$ cat src/rtl/stream_qos_scheduler.sv
// Packet-locked QoS scheduler: merges STREAM_COUNT streams onto one output, one whole packet at a time,
// using QoS priority with round-robin ties and age-based starvation promotion.
module stream_qos_scheduler #(
   parameter  int T_DATA_WIDTH = 8,
   parameter  int T_QOS__WIDTH = 4,
   parameter  int STREAM_COUNT = 4,
   parameter  int AGE_WIDTH    = 6,
   localparam int T_ID___WIDTH = $clog2(STREAM_COUNT)
) (
   input  logic                                     clk,
   input  logic                                     rst_n,
   input  logic [STREAM_COUNT-1:0][T_DATA_WIDTH-1:0] s_data_i,
   input  logic [STREAM_COUNT-1:0][T_QOS__WIDTH-1:0] s_qos_i,
   input  logic [STREAM_COUNT-1:0]                  s_last_i,
   input  logic [STREAM_COUNT-1:0]                  s_valid_i,
   output logic [STREAM_COUNT-1:0]                  s_ready_o,
   output logic [T_DATA_WIDTH-1:0]                  m_data_o,
   output logic [T_QOS__WIDTH-1:0]                  m_qos_o,
   output logic [T_ID___WIDTH-1:0]                  m_id_o,
   output logic                                     m_last_o,
   output logic                                     m_valid_o,
   input  logic                                     m_ready_i,
   output logic [STREAM_COUNT-1:0]                  starve_o
);

   localparam logic [AGE_WIDTH-1:0] AGE_MAX = '1;

   typedef enum logic {IDLE, LOCK} state_t;

   state_t                                  state_reg, state_next;
   logic [T_ID___WIDTH-1:0]                 gnt_id_reg, gnt_id_next;
   logic [T_QOS__WIDTH-1:0]                 gnt_qos_reg, gnt_qos_next;
   logic [T_ID___WIDTH-1:0]                 rr_ptr_reg, rr_ptr_next;
   logic [STREAM_COUNT-1:0][AGE_WIDTH-1:0]  age_reg, age_next;

   logic [STREAM_COUNT-1:0]                 starving;
   logic [STREAM_COUNT-1:0]                 cand;
   logic [T_QOS__WIDTH-1:0]                 max_qos;
   logic [T_ID___WIDTH-1:0]                 winner;
   logic                                    any_valid;
   logic                                    grant_now;
   logic                                    eop;

   genvar gi;
   generate
      for (gi = 0; gi < STREAM_COUNT; gi++) begin : gen_starve
         assign starve_o[gi] = (age_reg[gi] == AGE_MAX);
         assign starving[gi] = s_valid_i[gi] && (age_reg[gi] == AGE_MAX);
      end
   endgenerate

   assign any_valid = |s_valid_i;
   assign grant_now = (state_reg == IDLE) && any_valid;
   assign eop       = (state_reg == LOCK) && m_valid_o && m_ready_i && m_last_o;

   // Starving requesters pre-empt QoS ranking; rr_ptr breaks ties among the candidates.
   always_comb begin
      int  idx;
      logic found;
      max_qos = '0;
      cand    = '0;
      winner  = '0;
      found   = 1'b0;
      idx     = 0;
      for (int i = 0; i < STREAM_COUNT; i++) begin
         if (s_valid_i[i] && (s_qos_i[i] > max_qos)) max_qos = s_qos_i[i];
      end
      for (int i = 0; i < STREAM_COUNT; i++) begin
         cand[i] = (|starving) ? starving[i] : (s_valid_i[i] && (s_qos_i[i] == max_qos));
      end
      for (int k = 0; k < STREAM_COUNT; k++) begin
         idx = int'(rr_ptr_reg) + k;
         if (idx >= STREAM_COUNT) idx = idx - STREAM_COUNT;
         if (!found && cand[idx]) begin
            winner = T_ID___WIDTH'(idx);
            found  = 1'b1;
         end
      end
   end

   always_comb begin
      state_next   = state_reg;
      gnt_id_next  = gnt_id_reg;
      gnt_qos_next = gnt_qos_reg;
      rr_ptr_next  = rr_ptr_reg;
      case (state_reg)
         IDLE: begin
            if (any_valid) begin
               state_next   = LOCK;
               gnt_id_next  = winner;
               gnt_qos_next = s_qos_i[winner];
            end
         end
         LOCK: begin
            if (eop) begin
               state_next  = IDLE;
               rr_ptr_next = (gnt_id_reg == T_ID___WIDTH'(STREAM_COUNT - 1)) ? '0 : gnt_id_reg + 1'b1;
            end
         end
         default: state_next = IDLE;
      endcase
   end

   // Ages count only cycles spent waiting; the lock holder and this cycle's winner are not waiting.
   always_comb begin
      age_next = age_reg;
      for (int i = 0; i < STREAM_COUNT; i++) begin
         if (eop && (gnt_id_reg == T_ID___WIDTH'(i))) begin
            age_next[i] = '0;
         end else if (s_valid_i[i] && (age_reg[i] != AGE_MAX) &&
                      !((state_reg == LOCK) && (gnt_id_reg == T_ID___WIDTH'(i))) &&
                      !(grant_now && (winner == T_ID___WIDTH'(i)))) begin
            age_next[i] = age_reg[i] + 1'b1;
         end
      end
   end

   always_ff @(posedge clk or negedge rst_n) begin
      if (!rst_n) begin
         state_reg   <= IDLE;
         gnt_id_reg  <= '0;
         gnt_qos_reg <= '0;
         rr_ptr_reg  <= '0;
         age_reg     <= '0;
      end else begin
         state_reg   <= state_next;
         gnt_id_reg  <= gnt_id_next;
         gnt_qos_reg <= gnt_qos_next;
         rr_ptr_reg  <= rr_ptr_next;
         age_reg     <= age_next;
      end
   end

   always_comb begin
      s_ready_o = '0;
      m_data_o  = '0;
      m_last_o  = 1'b0;
      m_valid_o = 1'b0;
      m_id_o    = gnt_id_reg;
      m_qos_o   = gnt_qos_reg;
      if (state_reg == LOCK) begin
         m_data_o              = s_data_i[gnt_id_reg];
         m_last_o              = s_last_i[gnt_id_reg];
         m_valid_o             = s_valid_i[gnt_id_reg];
         s_ready_o[gnt_id_reg] = m_ready_i;
      end
   end

endmodule

$ cat config.mk
export PLATFORM = asap7
export DESIGN_NAME = stream_qos_scheduler
export DESIGN_NICKNAME = d
export VERILOG_FILES = /design/src/rtl/stream_qos_scheduler.sv
export SDC_FILE = /design/constraint.sdc
export NUM_CORES = 1
export LEC_CHECK = 0
export BUFFER_PORTS_ARGS = -buffer_cell BUFx3_ASAP7_75t_R
export CAP_MARGIN = 0
export CORE_MARGIN = 2.5
export CORE_UTILIZATION = 30
export CORNER = WC
export CTS_BUF_LIST = BUFx8_ASAP7_75t_R
export DETAILED_ROUTE_END_ITERATION = 8
export HOLD_SLACK_MARGIN = 6.0
export PLACE_DENSITY_LB_ADDON = 0.08
export SETUP_SLACK_MARGIN = 50.0
export SLEW_MARGIN = 20
export SYNTH_ARGS = -nofsm -noshare
export SYNTH_HDL_FRONTEND = slang
export SYNTH_SLANG_ARGS = --single-unit
$ cat constraint.sdc
# times in ps, capacitances in fF
create_clock -name clk -period 2780 [get_ports clk]
set_input_delay 0 -clock clk [delete_from_list [all_inputs] [get_ports clk]]
set_output_delay 0 -clock clk [all_outputs]
set_load 1 [all_outputs]
=== Word level (Yosys, flattened, before mapping) ===
Index checks and enable logic that the tools add are counted.

* Input bits: 59
* Bits in registers: 33
* Word-level logic and storage cells: 177
* Output and inout port bits: 24
* Memories: 0
* Memory bits (read-only): 0
* RAM bits: 0
* Latch bits: 0

* Reduce and logical (&&, ||, !) cells: 65
* Bitwise operators: 2
* Equality and inequality tests: 18
* Add/sub/neg operators: 12
* Magnitude comparators: 15
* Multipliers: 0
* Shifts and indexed selects: 0
* Divide/modulo/power cells: 0
* Mux-type cells: 57

{| class="wikitable"
|+ Operators with widths
! kind !! number
|-
| 32-bit by 4-bit < comparator with 1-bit output (second input constant) || 4
|-
| 32-bit two-way mux || 4
|-
| 6-bit two-way mux || 8
|-
| 1-bit logical AND || 44
|-
| 6-bit by 1-bit adder with 6-bit output (second input constant) || 4
|-
| 6-bit == test (second input constant) || 4
|-
| 4-bit two-way mux || 6
|-
| 6-bit inequality test (second input constant) || 4
|-
| 1-bit two-way mux || 22
|-
| 8-bit binary-select mux with 2-bit select || 1
|-
| 4-bit == test || 4
|-
| 8-bit two-way mux || 2
|-
| 1-bit binary-select mux with 2-bit select || 6
|-
| 4-bit > comparator || 3
|-
| 3-bit by 3-bit subtractor with 4-bit output (second input constant) || 3
|-
| 1-bit zero test || 11
|-
| 2-bit two-way mux || 5
|-
| 3-bit >= comparator (second input constant) || 3
|-
| 4-bit binary-select mux with 2-bit select || 1
|-
| 2-bit == test (second input constant) || 4
|-
| 2-bit nonzero test || 4
|-
| 4-bit OR reduction || 2
|-
| 2-bit by 2-bit adder with 3-bit output (second input constant) || 2
|-
| 2-bit by 3-bit < comparator with 1-bit output (second input constant) || 2
|-
| other kinds (13) || 16
|}

=== Logic depth before layout (Yosys ltp) ===
Gate-level depths: netlist of run 1.

* Depth in word-level cells: 34
* Gate-level depth with buffers: 24
* Depth with buffers taken out: 19

=== Least setup slack after synthesis of run 1 ===
OpenSTA, ideal clock, no wires.

* Kind: input port to flip-flop
* Start point: input s_qos_i[6] (netlist name)
* End point: register age_reg[22] (netlist name)
* Buffers on the path: 5
* Setup slack: 1,741.0 ps
* Setup time: 33.0 ps
* Arrival: 1,006.0 ps
* Cell stages on the path: 24
* Cells stage by stage: BUFx6f -> OR3x1 -> NAND2x1 -> AO32x1 -> BUFx6f -> AND4x1 -> OR3x2 -> AOI211x1 -> OA211x2 -> OR4x1 -> AO221x1 -> AO221x2 -> BUFx6f -> AO21x1 -> OA211x2 -> OR3x1 -> AO21x2 -> OA21x2 -> AND3x1 -> BUFx3 -> AO21x2 -> NAND2x1 -> OA211x2 -> BUFx3

* Longest elaborated chain between the ends: 30
* Elaborated cells on any way between the ends: 51
* Those cells by class: 3 x order compare; 5 x eq/ne; 26 x mux; 17 x reduce/logical

{| class="wikitable"
|+ RTL lines
! what !! RTL line !! RTL
|-
| start: declaration || 13 || <nowiki>input logic [STREAM_COUNT-1:0][T_QOS__WIDTH-1:0] s_qos_i,</nowiki>
|-
| 4-bit > comparator || 66 || <nowiki>if (s_valid_i[i] && (s_qos_i[i] > max_qos)) max_qos = s_qos_i[i];</nowiki>
|-
| 1-bit logical AND || 66 ||
|-
| 4-bit two-way mux || 66 ||
|-
| 4-bit > comparator || 66 ||
|-
| 1-bit logical AND || 66 ||
|-
| 4-bit two-way mux || 66 ||
|-
| 4-bit > comparator || 66 ||
|-
| 1-bit logical AND || 66 ||
|-
| (+14 left out) || -- ||
|-
| 1-bit zero test || 74 || <nowiki>if (!found && cand[idx]) begin</nowiki>
|-
| 1-bit logical AND || 74 ||
|-
| 2-bit two-way mux (*) || 74 ||
|-
| 2-bit == test (*) || 112 || <nowiki>!(grant_now && (winner == T_ID___WIDTH'(i)))) begin</nowiki>
|-
| 1-bit logical AND (*) || 112 ||
|-
| 1-bit zero test (*) || 112 ||
|-
| 1-bit logical AND (*) || 111 || <nowiki>!((state_reg == LOCK) && (gnt_id_reg == T_ID___WIDTH'(i))) &&</nowiki>
|-
| 2-bit nonzero test (no line) (*) || -- ||
|-
| end signal: assignment || 130 || <nowiki>age_reg <= age_next;</nowiki>
|-
| end: declaration || 34 || <nowiki>logic [STREAM_COUNT-1:0][AGE_WIDTH-1:0] age_reg, age_next;</nowiki>
|}

Mark *: on every way between the ends. The rest lies on a longest branch, timed or not. The select of a mux whose other input is x is not followed.
A chain may end at the register's enable or synchronous reset.

=== Final worst setup path of run 1 ===
* Start point: input s_qos_i[4] (netlist name)
* End point: register age_reg[4] (netlist name)

* Longest elaborated chain between the ends: 30
* Elaborated cells on any way between the ends: 51
* Those cells by class: 3 x order compare; 4 x eq/ne; 26 x mux; 18 x reduce/logical

{| class="wikitable"
|+ RTL lines
! what !! RTL line
|-
| 4-bit > comparator || 66
|-
| 1-bit logical AND || 66
|-
| 4-bit two-way mux || 66
|-
| 4-bit > comparator || 66
|-
| 1-bit logical AND || 66
|-
| 4-bit two-way mux || 66
|-
| 4-bit > comparator || 66
|-
| 1-bit logical AND || 66
|-
| (+14 left out) || --
|-
| 1-bit zero test || 74
|-
| 1-bit logical AND || 74
|-
| 2-bit two-way mux (*) || 74
|-
| 2-bit zero test (*) || 112
|-
| 1-bit logical AND (*) || 112
|-
| 1-bit zero test (*) || 112
|-
| 1-bit logical AND (*) || 111
|-
| 2-bit nonzero test (no line) (*) || --
|}

Marked as above.

==> results of run 1 <==
==> metrics by stage <==
| step | area [µm²] | util |
|---|---|---|
| global route | 67.3 | 0.363 |
| floorplan | 58.3 | - |
| detailed placement | 65.2 | 0.352 |
| global placement | 65.2 | 0.352 |
| finish | 67.3 | 0.363 |
| CTS | 66.7 | 0.360 |
==> synthesized netlist by cell type (2+ instances only) <==
cell         instances  area share
AO21x1              58       0.089
AND2x2              47       0.072
INVx1               47       0.036
NAND2x1             34       0.052
DFFASRHQNx1         33        0.22
OR3x1               30       0.046
BUFx2               28       0.036
OA211x2             26       0.053
OA21x2              26       0.047
AND3x1              24       0.037
NOR2x1              18       0.028
OR2x2               17       0.026
OAI21x1             14       0.029
OR4x1               11       0.020
AND4x1              10       0.018
AOI21x1             10       0.020
AOI211x1             7       0.022
AO221x1              6       0.015
BUFx3                6      0.0092
BUFx6f               6       0.015
AO32x1               5       0.010
AO211x2              4       0.016
AO21x2               4      0.0072
AOI22x1              4       0.010
NOR3x1               4       0.011
XNOR2x2              4       0.011
AND5x1               2      0.0041
NAND3x1              2      0.0056
XOR2x2               2      0.0056
==> placed cells by master (no fill, tap or decap), types with 4 or more instances in the layout <==
cell type	n
AND2x2	47
AND3x1	24
AND4x1	10
AO211x2	4
AO21x1	58
AO21x2	4
AO221x1	6
AO32x1	5
AOI211x1	7
AOI21x1	10
AOI22x1	4
BUFx2	10
BUFx3	82
BUFx8	6
DFFASRHQNx1	33
INVx1	47
NAND2x1	34
NOR2x1	18
NOR3x1	4
OA211x2	26
OA21x2	26
OAI21x1	14
OR2x2	17
OR3x1	30
OR4x1	11
TIEHIx1	33
XNOR2x2	4
==> path summary, 6_finish.rpt <==
path,depth (start not counted),from,to
setup / recovery,21,s_qos_i[4],age_reg[4]
hold / removal,3,s_qos_i[3],m_qos_o[3]
setup reg to reg,18,age_reg[6],m_qos_o[0]
hold reg to reg,1,age_reg[11],age_reg[11]
max in group asynchronous,7,rst_n,age_reg[16]
min in group asynchronous,5,rst_n,age_reg[11]
==> repair_timing <==
action	in CTS	in global routing
endpoints found under the hold margin	35	4
hold buffers	5	2
gates resized for setup	0	0
==> layer usage <==
layer / GRT usage / vias up / part of all wire
M7: 0 / - / 0
M1: - / 1918 / -
M2: 0.121 / 2638 / 0.38
M4: 0.0230 / 58 / 0.10
M5: 0.0203 / 0 / 0.052
M6: 0 / 0 / 0
M3: 0.110 / 255 / 0.46
==> kinds of logic after synthesis <==
logic type	Yosys count	share of synthesized area
adders and majority gates	1	0.00231
buffers and inverters	88	0.0976
AOI/OAI and AO/OA	169	0.334
DFF	33	0.220
and+or+nand+nor	203	0.328
xor gates and xnor gates	6	0.0169
other	1	0.000769
==> layout make-up <==
cell class,count,area (µm²),share of cell area
clock buffer,6,1.05,0.0156
clock inverter,2,0.160,0.00238
inverter,48,2.11,0.0314
multi-input combinational,379,38.8,0.576
sequential,33,12.5,0.186
tap,100,2.92,0.0433
tie,33,1.44,0.0214
timing repair buffer,94,8.31,0.123
==> where the power goes <==
part | internal, mW | leakage (nW) | switching [mW]
clock | 0.00597 | 22.3 | 0.00412
combinational | 0.0298 | 601 | 0.0265
sequential | 0.0194 | 80.5 | 0.00485
==> critical path, delay by kind of cell <==
kind	cells	cell delay, ps
buf+inv	3	93
compound gates	10	610
simple gates	8	476
==> flow_summary.toml, run 1 <==
[detailed_routing]
wl_m2_um = 626
drc_errors = 0
routed_wirelength_mm = 1.64
vias_per_cell = 7.01
ant_nets = 0
wire_per_inst_um = 2.36
drtIter0Drc = 121
num_vias = 4869
first_pass_iters = 4
wl_m4_um = 164
route.m3.wl_um = 761

[power]
vdd_ir_drop_max_mv = 0.397
power_leakage_nw = 704
total_power_mw = 0.0913
power.density_mw_per_mm2 = 1360

[cells_and_area]
fin_cells = 695
drive_above_1_share = 0.403
largest_reg_flops = 24
n_fill_cell = 962
diodes = 0
syn_to_final_growth_pct = 18.3
fin_nets = 653

[clock_network]
clock-sinks = 33
root_buffer = "BUFx8"
cts_setup_buffers = 0
cts_buffer_depth = 2
cts_buffers = 5
clk_latency_ps = 68
tritoncts = "built"
clk_pin_slew_worst_paths_ps = 21
htree_num_levels = 2

[logic_synthesis]
avgSynthCellArea_um2 = 0.114
ys_dominant_reg_cell = "DFFASRHQNx1"
synth.distinct_cells = 41
yosys_warnings = 1
synth-seq-cells = 33
synthCells = 501
synthArstFlopShare = 1.00
syn_area_um2 = 56.9
ys_seq_area_frac = 0.220

[die]
dieWidth_um = 18.8
row_count = 50
die-area_um2 = 352
io_pins = 83
die_y_um = 18.8
core_um2 = 185
initial_core_util = 0.307

[global_routing]
grt_pass1_vias = 4580
overflow = 0
grt_pass1_wl_mm = 2.52
track_usage = 0.0563
grt_max_degree = 34

[sta]
fmax_ghz = 0.870
worst_slack_ps = 1630
post-route-period-util = 0.414
finalSetupViolations = 0
slew_violations = 0
finalSetupTns_ps = 0
holdWs_ps = 7.37
finalCriticalPeriod_ps = 1150
rsz0062_at_grt = "false"
worst_pin_slew_ps = 182
clock_skew_ps = 4.09
relSlewSlack = 0.430
hold_viol = 0

[worst_setup_path]
rrSetupSlack_ps = 1826
cp.arrival_ps = 1186
cp.required_ps = 2817
max_stage_delay_ps = 93
crit_fanout = 14
worstSetupStartpointType = "input port"
path_cells = "BUFx2 -> BUFx3 -> INVx1 -> AO211x2 -> AO32x1 -> AND4x1 -> OR3x1 -> AOI211x1 -> OA211x2 -> OR4x1 -> AO221x1 -> AO221x2 -> OR4x1 -> OA211x2 -> OR3x1 -> NAND2x1 -> OR3x1 -> AND3x1 -> OA21x2 -> AO21x1 -> OA211x2"
cp_slowest_cell = "AND3x1"
cp-end-kind = "register"
worstSetupPathType = "input port to register"

[run]
drv_cap = 0

[placed_design]
place_ws_ps = 1587
dp_hpwl_mm = 1.33
dp_cells = 678
portBuffers = 82
gp_congestion = 0.554

[run_status]
outcome = "complete, no violations"

[hold_path]
min_path_type = "input port to register"
(Power assumes the default switching activity.)
==> inputs of run 2 (changes only) <==
Settings changed: ABC_AREA set to 1.
Clock period 2780 ps to 1080 ps, I/O delays scaled along.
==> run 2 against run 1 <==
Sequential power up 150%. Total power rose to 3.9 times the previous value. Non-clock buffer count up 132. Synthesized area up 20%. Clock skew down 0.84 ps. Critical endpoint is now age_reg[20]. Highest routed layer unchanged. Critical path depth up 15.
==> flow_summary.toml, run 2 <==
[run_status]
outcome = "complete, no violations"

[clock_network]
root_buffer = "BUFx8"
cts_buffers = 5
clk_pin_slew_worst_paths_ps = 22
clk_latency_ps = 67
htree_num_levels = 2
tritoncts = "built"
clock-sinks = 33
cts_buffer_depth = 2

[worst_setup_path]
cp.arrival_ps = 1044
cp-end-kind = "register"
worstSetupStartpointType = "input port"
crit_fanout = 6
crit_path_frequent_cell = "AOI21x1"
cp_slowest_cell = "AOI21x1"
worstSetupPathType = "input port to register"
cp.required_ps = 1116
max_stage_delay_ps = 51

[sta]
worst_pin_slew_ps = 194
finalSetupViolations = 0
relSlewSlack = 0.395
rsz0062_at_grt = "true"
clock_skew_ps = 3.25
hold_viol = 0
finalCriticalPeriod_ps = 1008
slew_violations = 0
holdWs_ps = 11.0
fmax_ghz = 0.992
post-route-period-util = 0.933

[detailed_routing]
routed_wirelength_mm = 1.94
drtIter0Drc = 96
drc_errors = 0
ant_nets = 0
vias_per_cell = 6.22
first_pass_iters = 4
num_vias = 6041
wire_per_inst_um = 1.99

[logic_synthesis]
yosys.area.top_type = "DFFASRHQNx1"
synth_top_area_share = 0.183
yosys_warnings = 1
avgSynthCellArea_um2 = 0.110
ys_dominant_reg_cell = "DFFASRHQNx1"
synth_common_cells = "INVx1 (101), AOI21x1 (82), OAI21x1 (81)"
synth.distinct_cells = 29
syn_area_um2 = 68.3
ys_seq_area_frac = 0.183
synthArstFlopShare = 1.00
netlist_top_cells_area = "DFFASRHQNx1 (18%), AOI21x1 (14%), OAI21x1 (14%)"
synth-seq-cells = 33
synthCells = 621
yosysMostFrequentCell = "INVx1"

[placed_design]
gp_congestion = 0.540
dp_hpwl_mm = 1.63
dp_cells = 915
portBuffers = 82

[run]
drv_cap = 0

[cells_and_area]
n_fill_cell = 1173
drive_above_1_share = 0.376
diodes = 0
layout_commonest_cell = "BUFx3"
fin_nets = 920
syn_to_final_growth_pct = 38.5
fin_cells = 972
largest_reg_flops = 24
layout_common_cells = "BUFx3 (110), INVx1 (97), BUFx2 (91)"

[power]
vdd_ir_drop_max_mv = 1.11
power.density_mw_per_mm2 = 3780
power_leakage_nw = 1040

[die]
die_y_um = 20.1
core_um2 = 223
row_count = 55
io_pins = 83
initial_core_util = 0.306
dieWidth_um = 20.1
die-area_um2 = 404

[global_routing]
grt_max_degree = 34
track_usage = 0.0566
grt_pass1_wl_mm = 3.00
overflow = 0
grt_pass1_vias = 5707

[hold_path]
min_path_type = "input port to register"
==> run 2: changes by cell type in the layout (fill, tap and decap cells not counted), moves of 26 or more <==
cell,previous run,this run
OA211x2,26,0
BUFx2,10,91
OR3x1,30,4
OAI21x1,14,81
AO21x1,58,10
NAND2x1,34,60
AOI21x1,10,82
NOR2x1,18,72
BUFx3,82,110
INVx1,47,97
==> run 2: cell families after synthesis <==
| family | share of synthesized area |
|---|---|
| other | 0.000640 |
| and+or+nand+nor | 0.360 |
| DFF | 0.183 |
| buffers and inverters | 0.102 |
| AOI/OAI and AO/OA | 0.350 |
| xor gates and xnor gates | 0.00469 |
==> run 2: where the power goes <==
| group | total (mW) | leakage [nW] | switching (mW) | internal [mW] |
|---|---|---|---|---|
| combinational | 0.272 | 935 | 0.151 | 0.119 |
| sequential | 0.0605 | 78.8 | 0.0120 | 0.0484 |
| clock | 0.0254 | 21.2 | 0.0102 | 0.0151 |
==> run 2: layer usage <==
metal  up-vias  wire, µm  track usage
M1        2457         -            -
M5           0        75       0.0139
M3         239       923        0.115
M2        3292       781        0.127
M4          53       156       0.0186
M6           0         0            0
M7           -         0            0
==> run 2: area by class of cell <==
cell class | count | area, µm² | area share
Clock buffer | 6 | 1.05 | 0.0111
Timing Repair Buffer | 226 | 20.2 | 0.213
Tap cell | 110 | 3.21 | 0.0339
Multi-Input combinational cell | 454 | 51.0 | 0.539
Tie cell | 33 | 1.44 | 0.0153
Clock inverter | 2 | 0.117 | 0.00123
Inverter | 108 | 5.10 | 0.0539
Sequential cell | 33 | 12.5 | 0.132
==> run 2: repair_timing <==
item	4_1_cts	5_1_grt
endpoints found under the hold margin	34	11
resized for setup	24	46
gates cloned	0	1
setup buffers	22	19
pin swaps	44	74
hold buffers	3	2
endpoints found under the setup margin	29	30
==> run 2: worst max-delay path, delay by kind of cell <==
kind	cells	cell delay [ps]
buffers and inverters	12	395
AO/OA/AOI/OAI	14	387
AND/OR/NAND/NOR	10	252
==> run 2: path summary, 6_finish.rpt <==
check	depth (start not counted)	from	slack [ps]	end
max	36	s_qos_i[3]	72	age_reg[20]
min	5	s_qos_i[11]	11	m_qos_o[3]
min in group asynchronous	5	rst_n	25	age_reg[0]
max reg2reg	22	age_reg[12]	156	age_reg[6]
min reg2reg	1	age_reg[9]	82	age_reg[9]
max in group asynchronous	7	rst_n	931	age_reg[6]
==> run 2: stage by stage <==
step / power [mW] / setup WS, ps / util / cell area [µm²] / TNS [ps]
3_3_place_gp: 0.311 / -86.6 / 0.386 / 86.0 / -1886
2_1_floorplan: 0.252 / -9.11 / - / 70.4 / -10.9
3_5_place_dp: 0.313 / -89.6 / 0.386 / 86.0 / -1972
5_1_grt: 0.376 / 30.4 / 0.424 / 94.6 / 0
4_1_cts: 0.349 / 50.6 / 0.406 / 90.4 / 0
6_report: 0.357 / 72.0 / 0.424 / 94.6 / 0
==> inputs of run 3 (changes only) <==
Settings changed: CTS_BUF_LIST BUFx8_ASAP7_75t_R to BUFx4_ASAP7_75t_R.
==> run 3 against run 2 <==
Maximum frequency is 0.96% higher. Flip-flop and latch count stayed put. Count of clock-buffer cells in the layout stayed put.
==> flow_summary.toml, run 3 (synthesized netlist as in run 2, its figures left out) <==
[die]
dieWidth_um = 20.1
die-area_um2 = 404
initial_core_util = 0.306
row_count = 55
core_um2 = 223
die_y_um = 20.1
io_pins = 83

[clock_network]
clock-sinks = 33
clk_pin_slew_worst_paths_ps = 33
tritoncts = "built"
clk_latency_ps = 80
htree_num_levels = 2
root_buffer = "BUFx4"
cts_buffer_depth = 2
cts_buffers = 5

[worst_setup_path]
cp-end-kind = "register"
cp_slowest_cell = "AO21x2"
cp-startpoint = "s_qos_i[7]"
r2r_end = "age_reg[6]"
max_stage_delay_ps = 51
crit_path_frequent_cell = "OAI21x1"
worstSetupPathType = "input port to register"
reg2reg_depth = 22
cp.arrival_ps = 1047
worstSetupStartpointType = "input port"
rr_startpoint = "age_reg[12]"
crit_fanout = 6
rrSetupSlack_ps = 154
cp.required_ps = 1129

[detailed_routing]
routed_wirelength_mm = 1.94
route.m3.wl_um = 932
wl_m4_um = 154
top_layer = "M5"
wire_per_inst_um = 1.99
drtIter0Drc = 63
ant_nets = 0
first_pass_iters = 4
wl_m2_um = 785
num_vias = 6063
vias_per_cell = 6.22
drc_errors = 0

[cells_and_area]
layout_common_cells = "BUFx3 (108), INVx1 (96), BUFx2 (95)"
fin_cells = 975
fin_nets = 923
layout_commonest_cell = "BUFx3"
largest_reg_flops = 24
drive_above_1_share = 0.378
syn_to_final_growth_pct = 38.2
diodes = 0

[power]
vdd_ir_drop_max_mv = 1.10
p_clk_frac = 0.052
power_leakage_nw = 1030
power.density_mw_per_mm2 = 3720
internal_power_mw = 0.176
p_switching_mw = 0.174
pwr-share-seq = 0.172
p_comb_frac = 0.777
total_power_mw = 0.351
swShare = 0.495

[sta]
fmax_ghz = 1.00
hold_viol = 0
post-route-period-util = 0.924
slew_violations = 0
worst_pin_slew_ps = 194
finalSetupViolations = 0
rsz0062_at_grt = "true"
finalCriticalPeriod_ps = 998
relSlewSlack = 0.395
clock_skew_ps = 5.33

[placed_design]
dp_cells = 915
gp_congestion = 0.540
dp_hpwl_mm = 1.63
portBuffers = 82

[run_status]
outcome = "complete, no violations"

[hold_path]
min_path_type = "input port to register"
hold_start = "s_qos_i[1]"
holdPathStages = 6
holdPathEnd = "m_qos_o[1]"

[global_routing]
grt_pass1_vias = 5660
track_usage = 0.0563
grt_max_degree = 34
overflow = 0
grt_pass1_wl_mm = 2.98

[run]
drv_cap = 0
==> run 3: worst max-delay path, delay by kind of cell <==
kind            cells  cell delay (ps)
compound gates     16              473
simple gates       10              272
buf+inv             9              294
==> run 3: area by class of cell <==
type	instances	area [µm²]
well taps	110	3.21
multi-input cells	454	50.9
clock inverters	2	0.131
repair buffers	229	20.5
flip-flops and latches	33	12.5
fillers	1182	129
clock buffers	6	0.612
inverters	108	5.09
tie cells	33	1.44
==> run 3: timing repair <==
action                                  CTS  global route
endpoints found under the setup margin   29            30
pin swaps                                16            86
gates cloned                              0             1
gates resized for setup                  11            52
endpoints found under the hold margin    37            10
hold buffers                              9             2
setup buffers                            13            25
==> run 3: worst max-delay path by stage <==
stage,to,slack [ps],cells past startpoint
after floorplan,age_reg[12],-9,31
after global placement,m_qos_o[1],-87,34
after detailed placement,m_qos_o[1],-90,33
after CTS,age_reg[6],51,35
after global routing,age_reg[4],33,35
final,age_reg[4],82,35
==> run 3: power groups by stage <==
stage | Sequential, mW | Clock [mW] | Combinational (mW)
floorplan | 0.0582 | 0 | 0.194
CTS | 0.0604 | 0.0190 | 0.262
detailed placement | 0.0612 | 0 | 0.251
finish | 0.0603 | 0.0181 | 0.273
global placement | 0.0611 | 0 | 0.250
global route | 0.0615 | 0.0198 | 0.288
==> run 3: routing by layer <==
metal,vias to the layer above,track usage
M5,0,0.0121
M2,3290,0.127
M6,0,0
M1,2466,-
M3,255,0.114
M7,-,0
M4,52,0.0188
==> run 3: metrics by stage <==
step / area, µm² / hold WS [ps] / TNS, ps / utilization / worst slack (ps)
floorplan: 70.4 / -28.2 / -10.9 / - / -9.11
global placement: 86.0 / 34.2 / -1886 / 0.386 / -86.6
detailed placement: 86.0 / 34.5 / -1972 / 0.386 / -89.6
CTS: 89.1 / 9.38 / 0 / 0.400 / 51.4
global route: 94.4 / 7.09 / 0 / 0.423 / 33.1
finish: 94.4 / 6.75 / 0 / 0.423 / 81.6
